### src/rtl/matrix_frame_capture_if.sv
// rtl/matrix_frame_capture_if.sv - serial LED-matrix link (row/column chains, latch, blank)
interface matrix_frame_capture_if;
   logic RCLK;
   logic RSDI;
   logic CCLK;
   logic CSDI;
   logic LE;
   logic OEB;

   modport master (output RCLK, RSDI, CCLK, CSDI, LE, OEB);
   modport slave  (input  RCLK, RSDI, CCLK, CSDI, LE, OEB);
endinterface

### src/rtl/matrix_frame_capture.sv
// rtl/matrix_frame_capture.sv - captures the LED-matrix serial link into a 16x16 frame buffer
module matrix_frame_capture #(
   parameter int WIDTH       = 16,
   parameter int SYNC_STAGES = 2,
   parameter int CNT_W       = 8
) (
   input  logic                       clk,
   input  logic                       reset,
   matrix_frame_capture_if.slave      link,
   input  logic                       err_clr,
   input  logic [$clog2(WIDTH)-1:0]   rd_row,
   output logic [WIDTH-1:0]           rd_data,
   output logic [WIDTH-1:0]           row_latch,
   output logic [WIDTH-1:0]           col_latch,
   output logic                       row_wr,
   output logic                       frame_done,
   output logic [CNT_W-1:0]           frame_count,
   output logic                       blank,
   output logic                       err_multi,
   output logic                       err_len
);
   localparam int          AW       = $clog2(WIDTH);
   localparam logic [4:0]  CNT_MAX  = 5'd31;
   localparam logic [4:0]  CNT_FULL = 5'(WIDTH);
   // bit order {OEB, LE, CSDI, CCLK, RSDI, RCLK}; OEB idles high so the display starts dark
   localparam logic [5:0]  SYNC_RST = 6'b100000;

   logic [5:0]       w_in;
   logic [5:0]       w_s;
   logic [5:0]       r_sync [SYNC_STAGES];
   logic [5:0]       r_prev;
   logic             w_rclk_rise;
   logic             w_cclk_rise;
   logic             w_le_rise;

   logic [WIDTH-1:0] r_row_sr;
   logic [WIDTH-1:0] r_col_sr;
   logic [4:0]       r_rcnt;
   logic [4:0]       r_ccnt;
   logic [WIDTH-1:0] r_row_latch;
   logic [WIDTH-1:0] r_col_latch;
   logic             r_dec;

   logic [AW-1:0]    w_idx;
   logic             w_nz;
   logic             w_multi;
   logic             w_wr;
   logic             w_len_bad;

   logic [WIDTH-1:0] r_frame [WIDTH];
   logic [WIDTH-1:0] r_rd_data;
   logic             r_row_wr;
   logic             r_frame_done;
   logic [CNT_W-1:0] r_frame_count;
   logic             r_err_multi;
   logic             r_err_len;

   assign w_in = {link.OEB, link.LE, link.CSDI, link.CCLK, link.RSDI, link.RCLK};
   assign w_s  = r_sync[SYNC_STAGES-1];

   always_ff @(posedge clk or posedge reset) begin
      if (reset) begin
         for (int i = 0; i < SYNC_STAGES; i++) r_sync[i] <= SYNC_RST;
         r_prev <= SYNC_RST;
      end else begin
         r_sync[0] <= w_in;
         for (int i = 1; i < SYNC_STAGES; i++) r_sync[i] <= r_sync[i-1];
         r_prev <= w_s;
      end
   end

   assign w_rclk_rise = w_s[0] & ~r_prev[0];
   assign w_cclk_rise = w_s[2] & ~r_prev[2];
   assign w_le_rise   = w_s[4] & ~r_prev[4];
   assign w_len_bad   = w_le_rise & ((r_rcnt != CNT_FULL) | (r_ccnt != CNT_FULL));

   // a shift coinciding with LE lands after the latch and starts the new count at 1
   always_ff @(posedge clk or posedge reset) begin
      if (reset) begin
         r_row_sr    <= '0;
         r_col_sr    <= '0;
         r_rcnt      <= '0;
         r_ccnt      <= '0;
         r_row_latch <= '0;
         r_col_latch <= '0;
         r_dec       <= 1'b0;
      end else begin
         if (w_rclk_rise) r_row_sr <= {r_row_sr[WIDTH-2:0], w_s[1]};
         if (w_cclk_rise) r_col_sr <= {r_col_sr[WIDTH-2:0], w_s[3]};
         if (w_le_rise) begin
            r_row_latch <= r_row_sr;
            r_col_latch <= r_col_sr;
            r_rcnt      <= w_rclk_rise ? 5'd1 : 5'd0;
            r_ccnt      <= w_cclk_rise ? 5'd1 : 5'd0;
         end else begin
            if (w_rclk_rise && r_rcnt != CNT_MAX) r_rcnt <= r_rcnt + 5'd1;
            if (w_cclk_rise && r_ccnt != CNT_MAX) r_ccnt <= r_ccnt + 5'd1;
         end
         r_dec <= w_le_rise;
      end
   end

   always_comb begin
      w_idx = '0;
      for (int k = 0; k < WIDTH; k++) begin
         if (r_row_latch[k]) w_idx = AW'(k);
      end
   end

   assign w_nz    = |r_row_latch;
   assign w_multi = |(r_row_latch & (r_row_latch - 1'b1));
   assign w_wr    = r_dec & w_nz & ~w_multi;

   always_ff @(posedge clk or posedge reset) begin
      if (reset) begin
         for (int i = 0; i < WIDTH; i++) r_frame[i] <= '0;
         r_rd_data     <= '0;
         r_row_wr      <= 1'b0;
         r_frame_done  <= 1'b0;
         r_frame_count <= '0;
      end else begin
         if (w_wr) r_frame[w_idx] <= r_col_latch;
         r_rd_data    <= r_frame[rd_row];
         r_row_wr     <= w_wr;
         r_frame_done <= w_wr && (w_idx == AW'(WIDTH-1));
         if (w_wr && (w_idx == AW'(WIDTH-1))) r_frame_count <= r_frame_count + 1'b1;
      end
   end

   always_ff @(posedge clk or posedge reset) begin
      if (reset) begin
         r_err_multi <= 1'b0;
         r_err_len   <= 1'b0;
      end else begin
         if (r_dec && w_multi) r_err_multi <= 1'b1;
         else if (err_clr)     r_err_multi <= 1'b0;
         if (w_len_bad)        r_err_len   <= 1'b1;
         else if (err_clr)     r_err_len   <= 1'b0;
      end
   end

   assign rd_data     = r_rd_data;
   assign row_latch   = r_row_latch;
   assign col_latch   = r_col_latch;
   assign row_wr      = r_row_wr;
   assign frame_done  = r_frame_done;
   assign frame_count = r_frame_count;
   assign blank       = w_s[5];
   assign err_multi   = r_err_multi;
   assign err_len     = r_err_len;
endmodule
### src/flat_wrapper.sv
// flat-port wrapper written by rule: the top's interface ports become plain ports
module matrix_frame_capture_flat 
#(
   parameter int WIDTH       = 16,
   parameter int SYNC_STAGES = 2,
   parameter int CNT_W       = 8
)
  (clk, reset, err_clr, rd_row, rd_data, row_latch, col_latch, row_wr, frame_done, frame_count, blank, err_multi, err_len, link_RCLK, link_RSDI, link_CCLK, link_CSDI, link_LE, link_OEB);
  matrix_frame_capture_if link_i ();
  input  logic clk;
  input  logic reset;
  input  logic err_clr;
  input  logic [$clog2(WIDTH)-1:0] rd_row;
  output logic [WIDTH-1:0] rd_data;
  output logic [WIDTH-1:0] row_latch;
  output logic [WIDTH-1:0] col_latch;
  output logic row_wr;
  output logic frame_done;
  output logic [CNT_W-1:0] frame_count;
  output logic blank;
  output logic err_multi;
  output logic err_len;
  input wire logic [$bits(link_i.RCLK)-1:0] link_RCLK;
  input wire logic [$bits(link_i.RSDI)-1:0] link_RSDI;
  input wire logic [$bits(link_i.CCLK)-1:0] link_CCLK;
  input wire logic [$bits(link_i.CSDI)-1:0] link_CSDI;
  input wire logic [$bits(link_i.LE)-1:0] link_LE;
  input wire logic [$bits(link_i.OEB)-1:0] link_OEB;
  assign link_i.RCLK = link_RCLK;
  assign link_i.RSDI = link_RSDI;
  assign link_i.CCLK = link_CCLK;
  assign link_i.CSDI = link_CSDI;
  assign link_i.LE = link_LE;
  assign link_i.OEB = link_OEB;
  matrix_frame_capture #(.WIDTH(WIDTH), .SYNC_STAGES(SYNC_STAGES), .CNT_W(CNT_W)) u_core (.clk(clk), .reset(reset), .link(link_i), .err_clr(err_clr), .rd_row(rd_row), .rd_data(rd_data), .row_latch(row_latch), .col_latch(col_latch), .row_wr(row_wr), .frame_done(frame_done), .frame_count(frame_count), .blank(blank), .err_multi(err_multi), .err_len(err_len));
endmodule
### config.mk
export PLATFORM = ihp-sg13g2
export DESIGN_NAME = matrix_frame_capture_flat
export DESIGN_NICKNAME = d
export VERILOG_FILES = /design/src/rtl/matrix_frame_capture_if.sv /design/src/rtl/matrix_frame_capture.sv /design/src/flat_wrapper.sv
export SDC_FILE = /design/constraint.sdc
export NUM_CORES = 1
export LEC_CHECK = 0
export BUFFER_PORTS_ARGS = -buffer_cell sg13g2_buf_2
export CAP_MARGIN = 0
export CORE_MARGIN = 30
export CORE_UTILIZATION = 45
export CTS_CLUSTER_DIAMETER = 120
export DETAILED_ROUTE_END_ITERATION = 10
export GPL_ROUTABILITY_DRIVEN = 0
export PLACE_DENSITY = 0.63
export SETUP_SLACK_MARGIN = 0.02
export SLEW_MARGIN = 25
export SYNTH_ARGS = -nofsm -noshare
export SYNTH_HDL_FRONTEND = slang
export SYNTH_SLANG_ARGS = --single-unit
### constraint.sdc
create_clock -name clk -period 7.96 [get_ports clk]
set_clock_uncertainty 0.1 [all_clocks]
set_input_delay 1.194 -clock clk [delete_from_list [all_inputs] [get_ports clk]]
set_output_delay 1.194 -clock clk [all_outputs]
set_load 0.05 [all_outputs]
# Word level (Yosys, flattened, before mapping)
# Index checks and enable logic that the tools add are counted.
op_classes:
  add_sub_neg: 4
  n_lt_le_gt_ge: 3
  n_eq_ne: 5
  n_mux: 30
  bitwise_logic: 14
  n_reduce_logical: 11
op_table:
  columns: ["op", "count"]
  rows:
  - ["256-bit bitwise mux", 1]
  - ["16-bit binary-select mux with 4-bit select", 1]
  - ["16-bit demux with 4-bit select", 1]
  - ["16-bit two-way mux", 3]
  - ["4-bit two-way mux", 8]
  - ["16-bit OR reduction", 2]
  - ["5-bit two-way mux", 4]
  - ["5-bit inequality test (second input constant)", 4]
  - ["16-bit AND", 1]
  - ["16-bit by 1-bit subtractor with 16-bit output (second input constant)", 1]
  - ["3-bit two-way mux", 4]
  - ["5-bit by 1-bit adder with 5-bit output (second input constant)", 2]
  - ["5-bit >= comparator (second input constant)", 2]
  - ["4-bit NOT with 5-bit output", 2]
  - ["8-bit by 1-bit adder with 8-bit output (second input constant)", 1]
  - ["2-bit nonzero test", 4]
  - ["1-bit AND", 6]
  - ["1-bit two-way mux", 6]
  - ["1-bit logical AND", 5]
  - ["5-bit by 1-bit less-than comparator with 1-bit output (second input constant)", 1]
  - ["4-bit equality test (second input constant)", 1]
  - ["2-bit two-way mux", 2]
  - ["1-bit NOT", 4]
  - ["1-bit bitwise OR", 1]
word_totals:
  reg_bits: 376
  input_bits: 13
  output_inout_bits: 61
  wordCells: 99

# Logic depth before layout (Yosys ltp)
# Gate-level depths: netlist of the first run.
logic_depth:
  depth_word: 21
  depth_mapped: 11
  depth_no_buf: 6

# Worst setup path after synthesis of the first run
# OpenSTA, ideal clock, no wires.
synth_timing:
  path_kind: "input to register"
  start: "input rd_row[0]"
  end: "register u_core.r_rd_data[10] (netlist: u_core.rd_data[10])"
  setup_ns: 0.126
  arrival_ns: 2.275
  t_required_ns: 7.734
  slack_ns: 5.460
  cell_stages: 4
  n_path_buf: 2
  cell_sequence: "buf_1 > buf_1 > mux4_1 > mux4_1"
synth_via:
  elab_chain_len: 4
synth_rtl:
  columns: ["element", "line", "text"]
  rows:
  - ["start: declaration", "flat_wrapper.sv:13", "input logic [$clog2(WIDTH)-1:0] rd_row;"]
  - ["4-bit NOT with 5-bit output (not written as such)", "matrix_frame_capture.sv:123", "r_rd_data <= r_frame[rd_row];"]
  - ["16-bit binary-select mux with 4-bit select", "matrix_frame_capture.sv:123", null]
  - ["16-bit two-way mux (not written as such) (2 in a row)", "matrix_frame_capture.sv:123", null]
  - ["end signal: assignment", "matrix_frame_capture.sv:123", null]
  - ["end: declaration", "matrix_frame_capture.sv:51", "logic [WIDTH-1:0] r_rd_data;"]
# No other way between the ends. The select of a mux whose other input is x is not followed.
# A chain may end at the register's enable or synchronous reset.

# Worst setup path after layout of the first run
layout_timing:
  start: "register u_core.r_row_latch[1] (netlist: u_core.row_latch[1])"
  end: "register u_core.r_frame[52] (netlist name)"
layout_via:
  elab_chain_len: 21
  elab_cells_between_ends: 29
  classes_between: "add/sub (1); order compare (2); mux (18); bitwise (5); reduce/logical (3)"
layout_rtl:
  columns: ["element", "line", "text"]
  rows:
  - ["start: declaration", "matrix_frame_capture.sv:40", "logic [WIDTH-1:0] r_row_latch;"]
  - ["start signal: assignment", "matrix_frame_capture.sv:91", "r_row_latch <= r_row_sr;"]
  - ["1-bit two-way mux", "matrix_frame_capture.sv:106", "if (r_row_latch[k]) w_idx = AW'(k);"]
  - ["2-bit two-way mux (2 in a row)", "matrix_frame_capture.sv:106", null]
  - ["3-bit two-way mux (4 in a row)", "matrix_frame_capture.sv:106", null]
  - ["4-bit two-way mux (8 in a row)", "matrix_frame_capture.sv:106", null]
  - ["4-bit NOT with 5-bit output (not written as such)", "matrix_frame_capture.sv:122", "if (w_wr) r_frame[w_idx] <= r_col_latch;"]
  - ["5-bit >= comparator (not written as such) / 5-bit by 1-bit less-than comparator with 1-bit output (equally long branches)", "matrix_frame_capture.sv:122", null]
  - ["1-bit logical AND (not written as such)", "matrix_frame_capture.sv:122", null]
  - ["16-bit two-way mux (not written as such)", "matrix_frame_capture.sv:122", null]
  - ["16-bit demux with 4-bit select", "matrix_frame_capture.sv:122", null]
  - ["256-bit bitwise mux", "matrix_frame_capture.sv:122", null]
  - ["end signal: indexed assignment", "matrix_frame_capture.sv:122", null]
  - ["end: declaration", "matrix_frame_capture.sv:50", "logic [WIDTH-1:0] r_frame [WIDTH];"]
# Several ways; a longest one is shown, not always the timed one.

==> results of run 1 <==
worst min-delay path by stage:
stage / from / to / cells past startpoint
final: u_core.r_sync[6] / u_core.w_s[0] / 0
after global routing: u_core.r_sync[6] / u_core.w_s[0] / 0
after CTS: u_core.r_sync[6] / u_core.w_s[0] / 0
after detailed placement: u_core.r_sync[11] / u_core.w_s[5] / 0
after global placement: u_core.r_sync[6] / u_core.w_s[0] / 0
after floorplan: u_core.r_sync[6] / u_core.w_s[0] / 0
where the power goes:
group	switching [mW]	internal, mW	total (mW)
registers	0.145	2.91	3.06
clock network	0.522	0.955	1.48
logic	0.385	0.297	0.682
flip-flops by register name (all words and copies together), names as in the netlist, 3 cells and up:
name	count
u_core.frame_count	8
u_core.r_ccnt	5
u_core.r_sync	6
u_core.r_col_sr	16
u_core.col_latch	16
u_core.row_latch	16
u_core.r_frame	256
u_core.r_row_sr	16
u_core.w_s	6
u_core.r_prev	3
u_core.rd_data	16
u_core.r_rcnt	5
critical path, cell delays in order (launching register included):
cell      delay, ps
dfrbpq_1        220
or4_1           320
nor2_1          120
nand3b_1        210
and2_1          170
nor4_1          830
buf_1           410
buf_1           340
mux2_1          220
routing by layer:
layer / up-vias / global-route usage (%) / wire, um
Metal3: 56 / 11.2 / 24300
Metal1: 4606 / - / -
Metal5: - / 0 / 0
Metal2: 4319 / 15.2 / 26300
Metal4: 0 / 0 / 521
cell usage in the layout (no fill, tap or decap), types with 4 or more instances in the layout:
cell type    n
buf_1      160
dfrbpq_1   374
nand2b_1     7
o21ai_1     11
or2_1        9
buf_16      48
nand4_1      9
xnor2_1      9
a21oi_1     13
buf_8        9
nor2_1      23
a221oi_1     5
nand2_1     20
or4_1        5
a22oi_1      4
nor3_1       4
mux4_1      80
nor4_1       9
inv_1       12
buf_2       73
mux2_1     317
nand3_1      9
a21o_1       4
and2_1       6
metrics by stage:
stage / power, mW / area, um2
floorplan: 3.61 / 29900
global placement: 3.76 / 30600
detailed placement: 3.77 / 30600
CTS: 5.25 / 33000
global route: 5.38 / 33000
finish: 5.22 / 33000
area by class of cell:
| class | instances | area [um2] | area share (%) |
|---|---|---|---|
| sequential | 374 | 18300 | 55.5 |
| multi-input combinational | 560 | 10400 | 31.6 |
| clock buffer | 57 | 2390 | 7.23 |
| timing repair buffer | 233 | 1820 | 5.52 |
| inverter | 12 | 65.3 | 0.198 |
| clock inverter | 1 | 7.26 | 0.0220 |
cells by family after synthesis:
group	Yosys count	share of synthesized area, %
muxes	397	29.5
and+or+nand+nor	116	3.67
buffers and inverters	115	3.74
DFF	374	61.3
AOI/OAI and AO/OA	37	1.29
xor gates and xnor gates	10	0.486
==> flow_summary.json, run 1 <==
{
  "nWellTaps": 0,
  "reg2reg_from": "u_core.row_latch[1]",
  "wl_per_cell_um": 41.3,
  "synth.ff_latch_count": 374,
  "syn_avg_cell_area_um2": 28.5,
  "cts_tree": "built",
  "cp-endpoint": "u_core.r_frame[52]",
  "clockBufferDepth": 3,
  "status": "finished clean",
  "r2r_slack_ps": 4890,
  "dr.pass1.iters": 4,
  "timing.hold.ws_ps": 93.0,
  "r2r_cells": 8,
  "critPathLaunchType": "flop",
  "fin_setup_tns_ps": 0,
  "vdd_ir_drop_max_v": 0.00175,
  "dp_hpwl_um": 37000,
  "synthTopCellsByArea": "dfrbpq_1 (61%), mux2_1 (19%), mux4_1 (10%)",
  "cts_made_buffers": 56,
  "rows": 68,
  "root_buffer": "buf_8",
  "layout.cells.non_filler": 1237,
  "preCtsSetupSlack_ps": 4670,
  "setup_viol": 0,
  "grt_start_max_net_pins": 9,
  "ys_warn_count": 1,
  "yosys.area.top_type": "dfrbpq_1",
  "dp_cells": 1179,
  "syn_area_um2": 29900,
  "nets": 1250,
  "rsz0062_at_grt": "false",
  "slew_viol_final": 0,
  "clk_latency_ps": 330,
  "final.fill_count": 3354,
  "powerDensity_nw_per_um2": 158,
  "ys_types": 31,
  "crit_type": "reg -> reg",
  "path_max_fanout": 7,
  "vias": 8981,
  "n_antenna_cell": 0,
  "syn_nets": 1062,
  "maxClockFrequency_mhz": 326,
  "die_y_um": 318,
  "path_clk_slew_ps": 30,
  "crit_required_ps": 8060,
  "worstMarginPinSlew_ps": 1030,
  "postCtsSetupBuffers": 0,
  "grt_pass1_wl_um": 76900,
  "synth.most_common_cell": "dfrbpq_1",
  "maxSlewHeadroom_pct": 58.8,
  "synthTopCellsByCount": "dfrbpq_1 (374), mux2_1 (317), mux4_1 (80), buf_1 (64), nor2_1 (23)",
  "die_area_um2": 101000,
  "end_kind": "flop",
  "htree_num_levels": 3,
  "r2r-end": "u_core.r_frame[52]",
  "holdCritPathClass": "reg -> reg",
  "overflow": 0,
  "synth_flop_cell": "dfrbpq_1",
  "startpoint": "u_core.row_latch[1]",
  "cap_violations": 0,
  "leakage_nw": 2320,
  "core_area_um2": 66100,
  "drive_gt1_share_pct": 10.9,
  "finalHoldViolations": 0,
  "area_growth_pct": 10.6,
  "synth_top_area_share_pct": 61.3,
  "ioPinCount": 74,
  "antenna_found_initial": 0,
  "grt_pass1_vias": 10000,
  "synth_cells": 1049,
  "viasPerCell": 7.26,
  "cts_resized": 0,
  "drt-initial-drc-count": 319,
  "arrival_ps": 3170,
  "fanout_violations": 0,
  "start_util_pct": 45.2,
  "cts_hold_buf": 0,
  "layout_setup_ws_ps": 4890,
  "yosysSeqAreaShare_pct": 61.3,
  "grtUsageTotal_pct": 6.50,
  "die_width_um": 318,
  "period_share_pct": 38.6,
  "wl_um": 51100,
  "drc": 0,
  "antenna_left": 0,
  "cts_sinks": 374,
  "port_buffers": 73,
  "utilization_pct": 50.0,
  "min_period_ps": 3070
}
Power figures use the tool's default switching activity.
==> run 2: changes to the inputs <==
Clock period 7.96 ns to 2.8 ns, I/O delays scaled along.
==> run 2 against run 1 <==
Setup slack lost 4400 ps. Critical path depth shrank 1. First-iteration DRC count increased by 7.8%. Sequential share of layout area shrank 0.24 points. Global-route usage down 0.26 points. Utilization grew 0.21 points. Sequential cell count is the same. Total power rose to 2.8 times the previous value.
==> flow_summary.json, run 2 (same netlist as run 1, synthesis figures left out) <==
{
  "status": "finished clean",
  "core_area_um2": 66100,
  "fin_setup_tns_ps": 0,
  "hold_end": "u_core.r_sync[10]",
  "wl_metal2_um": 24800,
  "viasPerCell": 7.12,
  "nWellTaps": 0,
  "slew_viol_final": 0,
  "htree_num_levels": 3,
  "antenna_found_initial": 0,
  "start_util_pct": 45.2,
  "layout.cells.non_filler": 1250,
  "cts_tree": "built",
  "postCtsSetupBuffers": 0,
  "largest_reg_flops": 256,
  "clockBufferDepth": 3,
  "vias": 8894,
  "area_growth_pct": 11.1,
  "crit_slowest_cell": "nor4_1",
  "dp_hpwl_um": 36500,
  "critPathLaunchType": "flop",
  "cap_violations": 0,
  "path_max_fanout": 8,
  "port_buffers": 73,
  "r2r_cells": 7,
  "wl_metal3_um": 23200,
  "path_cells": "or4_1 -> nor2_1 -> nand3b_1 -> and2_1 -> nor4_1 -> buf_2 -> mux2_1",
  "setup_viol": 0,
  "crit_buf_inv": 1,
  "layout_setup_ws_ps": 520,
  "n_antenna_cell": 0,
  "r2r_slack_ps": 520,
  "end_kind": "flop",
  "period_share_pct": 81.4,
  "crit_required_ps": 2910,
  "finalHoldViolations": 0,
  "dp_cells": 1192,
  "leakage_nw": 2310,
  "grt_start_max_net_pins": 9,
  "cts_sinks": 374,
  "worstMarginPinSlew_ps": 675,
  "overflow": 0,
  "dr_wl_metal4_um": 581,
  "final_common_cell": "dfrbpq_1",
  "reg2reg_from": "u_core.row_latch[1]",
  "drc": 0,
  "cts_hold_buf": 0,
  "wl_per_cell_um": 38.9,
  "maxClockFrequency_mhz": 439,
  "die_y_um": 318,
  "rows": 68,
  "path_clk_slew_ps": 30,
  "drive_gt1_share_pct": 12.1,
  "clk_latency_ps": 340,
  "crit_type": "reg -> reg",
  "most-common-layout-cells": "dfrbpq_1 (374), mux2_1 (317), buf_1 (158)",
  "antenna_left": 0,
  "min_period_ps": 2280,
  "holdCritPathClass": "in -> reg",
  "cts_resized": 0,
  "die_area_um2": 101000,
  "die_width_um": 318,
  "maxSlewHeadroom_pct": 73.1,
  "regMostFlops": "u_core.r_frame",
  "stdcell_area_um2": 33200,
  "ioPinCount": 74,
  "timing.hold.ws_ps": 69.6,
  "placed_area_um2": 30800,
  "holdCritStartpoint": "link_LE",
  "fanout_violations": 0,
  "cts_made_buffers": 56,
  "slowest_delay_ps": 560,
  "r2r-end": "u_core.r_frame[130]",
  "cp_top_family": "simple AND/OR/NAND/NOR gates",
  "grtUsageTotal_pct": 6.25,
  "final.fill_count": 3387,
  "rsz0062_at_grt": "false",
  "arrival_ps": 2390,
  "wl_um": 48700,
  "vdd_ir_drop_max_v": 0.00420,
  "grt_pass1_vias": 10000,
  "nets": 1263,
  "preCtsSetupSlack_ps": 464,
  "root_buffer": "buf_8",
  "dr.pass1.iters": 4,
  "powerDensity_nw_per_um2": 448,
  "grt_pass1_wl_um": 74200,
  "min_path_cells": 1,
  "drt-initial-drc-count": 344
}
==> run 2: report_power, final <==
group | switching (mW) | internal, mW
Combinational | 1.11 | 0.846
Clock | 1.50 | 2.71
Sequential | 0.403 | 8.27
==> run 2: worst max-delay path by stage <==
stage / from / to / slack (ps) / depth (start not counted)
floorplan: reset / u_core.col_latch[0] / 450 / 1
global placement: u_core.row_latch[1] / u_core.r_frame[130] / 530 / 7
detailed placement: u_core.row_latch[1] / u_core.r_frame[132] / 460 / 7
CTS: u_core.row_latch[1] / u_core.r_frame[134] / 460 / 7
global route: u_core.row_latch[1] / u_core.r_frame[130] / 320 / 7
finish: u_core.row_latch[1] / u_core.r_frame[130] / 520 / 7
==> run 2: metal layers <==
metal	GRT usage, %	share of wire [%]
Metal2	14.6	51
Metal3	10.7	48
Metal4	0	1.2
Metal5	0	0
==> run 2: metrics by stage <==
step	util [%]	total power [mW]
after floorplan	-	10.1
after global placement	46.5	10.7
after detailed placement	46.5	10.7
after CTS	50.2	14.9
after global routing	50.2	15.3
final	50.2	14.8
==> run 2: cell type report <==
cell class | instances | area, um2 | share of cell area, %
clock inverters | 1 | 7.26 | 0.0219
repair buffers | 246 | 1960 | 5.91
flip-flops and latches | 374 | 18300 | 55.2
multi-input cells | 560 | 10400 | 31.4
clock buffers | 57 | 2390 | 7.20
inverters | 12 | 70.8 | 0.213
==> run 2: worst register-to-register path: cells and delay by family (launching register included) <==
family                 cells  stage delay [ps]
buffers and inverters      1              310
flip-flops                 1              210
multiplexers               1              200
AND/OR/NAND/NOR            5             1350
==> run 3: changes to the inputs <==
Settings changed: PLACE_DENSITY 0.63 to 0.61.
Clock period 2.8 ns to 2.2 ns, I/O delays scaled along.
==> run 3 against run 2 <==
Sequential power up 27%. Sequential share of layout area fell by 1.4 points. Clock power rose by 28%. Final cell count grew 6.3%. Final area is 2.7% higher. Critical path depth up 3. First-iteration DRC count increased by 29%. Utilization rose by 1.3 points. Non-clock buffer count up 78. Total power increased by 29%. Die area stayed put. Combinational power is 38% higher. Critical endpoint is now u_core.r_frame[168]. Largest power group unchanged.
==> flow_summary.json, run 3 (same netlist as run 1, synthesis figures left out) <==
{
  "power_mw": 19.1,
  "powerDensity_nw_per_um2": 562,
  "area_growth_pct": 14.0,
  "critPathLaunchType": "flop",
  "root_buffer": "buf_8",
  "ioPinCount": 74,
  "antenna_left": 0,
  "wl_per_cell_um": 40.6,
  "die_y_um": 318,
  "maxSlewHeadroom_pct": 82.7,
  "overflow": 0,
  "die_area_um2": 101000,
  "drive_gt1_share_pct": 14.4,
  "regMostFlops": "u_core.r_frame",
  "crit_slowest_cell": "nand4_1",
  "crit_type": "reg -> reg",
  "viasPerCell": 7.01,
  "nWellTaps": 0,
  "clk_latency_ps": 340,
  "dp_hpwl_um": 39600,
  "n_antenna_cell": 0,
  "most-common-layout-cells": "dfrbpq_1 (374), mux2_1 (317), buf_1 (188)",
  "end_kind": "flop",
  "path_clk_slew_ps": 30,
  "dr.pass1.iters": 4,
  "cp-endpoint": "u_core.r_frame[168]",
  "r2r_slack_ps": 150,
  "leakage_nw": 2260,
  "die_width_um": 318,
  "drt-initial-drc-count": 445,
  "vias": 9319,
  "worstMarginPinSlew_ps": 433,
  "cp_common_cell": "buf_1",
  "startpoint": "u_core.row_latch[1]",
  "fanout_violations": 0,
  "final_common_cell": "dfrbpq_1",
  "rsz0062_at_grt": "false",
  "min_period_ps": 2050,
  "stdcell_area_um2": 34100,
  "setup_viol": 0,
  "cts_made_buffers": 56,
  "period_share_pct": 93.3,
  "port_buffers": 73,
  "vdd_ir_drop_max_v": 0.0151,
  "cts_tree": "built",
  "status": "finished clean",
  "grt_pass1_wl_um": 81300,
  "finalHoldViolations": 0,
  "clockBufferDepth": 3,
  "layout.cells.non_filler": 1329,
  "fin_setup_tns_ps": 0,
  "rows": 68,
  "path_max_fanout": 6,
  "slowest_delay_ps": 320,
  "grt_pass1_vias": 10500,
  "nets": 1341,
  "reg2reg_from": "u_core.row_latch[1]",
  "path_cells": "buf_1 -> or2_1 -> a22oi_1 -> buf_1 -> nand4_1 -> nor3_2 -> nand4_1 -> buf_1 -> buf_1 -> mux2_1",
  "holdCritPathClass": "reg -> reg",
  "arrival_ps": 2160,
  "wl_um": 54000,
  "maxClockFrequency_mhz": 487,
  "dp_cells": 1262,
  "grtUsageTotal_pct": 6.90,
  "cts_sinks": 374,
  "crit_required_ps": 2310,
  "grt_start_max_net_pins": 9,
  "cap_violations": 0,
  "slew_viol_final": 0,
  "final.fill_count": 3366,
  "core_area_um2": 66100,
  "htree_num_levels": 3,
  "start_util_pct": 45.2,
  "r2r-end": "u_core.r_frame[168]",
  "placed_area_um2": 31500,
  "largest_reg_flops": 256,
  "drc": 0,
  "antenna_found_initial": 0,
  "r2r_cells": 10
}
-- run 3: changes by cell type in the layout (fill, tap and decap cells not counted) --
cell	before	now
inv_2	1	0
inv_1	11	13
buf_2	87	110
buf_1	158	188
buf_4	0	11
inv_8	0	1
dlygate4sd3_1	0	6
inv_4	1	0
buf_8	10	18
-- run 3: through the flow --
step | hold WS, ps | util (%) | setup WS, ps
4_1_cts | 91.9 | 51.5 | 138
2_1_floorplan | 83.6 | - | 364
3_3_place_gp | 84.2 | 47.7 | -22.0
3_5_place_dp | 84.2 | 47.7 | -104
6_report | 91.5 | 51.5 | 148
5_1_grt | 93.2 | 51.5 | 29.0
-- run 3: how the worst min path moves through the flow --
stage	depth (start not counted)	start	end
CTS	0	u_core.r_sync[11]	u_core.w_s[5]
finish	0	u_core.r_sync[11]	u_core.w_s[5]
floorplan	0	u_core.r_sync[6]	u_core.w_s[0]
global placement	0	u_core.r_sync[10]	u_core.w_s[4]
detailed placement	0	u_core.r_sync[11]	u_core.w_s[5]
global route	0	u_core.r_sync[11]	u_core.w_s[5]
-- run 3: critical path: cells and delay by family (launching register included) --
family | cells | cell delay [ps]
simple gates | 4 | 780
buf+inv | 4 | 560
mux | 1 | 190
flops | 1 | 180
compound gates | 1 | 100
-- run 3: metal layers --
layer	wire, um	part of all wire (%)	vias up	GRT usage (%)
Metal5	0	0	-	0
Metal4	285	0.53	0	0
Metal3	26000	48	57	12.0
Metal2	27700	51	4467	15.9
Metal1	-	-	4795	-
-- run 3: where the power goes --
part	total, mW	internal (mW)	switching, mW
Combinational	2.71	1.20	1.51
Clock	5.38	3.46	1.92
Sequential	11.0	10.5	0.516
-- run 3: layout make-up --
| cell class | count | area (um2) | share of cell area [%] |
|---|---|---|---|
| clock buffer | 57 | 2390 | 7.02 |
| multi-input combinational | 560 | 10400 | 30.6 |
| inverter | 12 | 78.0 | 0.229 |
| clock inverter | 2 | 10.9 | 0.0320 |
| sequential | 374 | 18300 | 53.8 |
| timing repair buffer | 324 | 2830 | 8.32 |
-- run 3: timing repair --
item | in CTS | in global routing
pin swaps | 1 | 1
setup buffers | 2 | 0
endpoints found under the setup margin | 15 | 6
endpoints found under the hold margin | 6 | 0
resized for setup | 0 | 1
hold buffers | 6 | 0
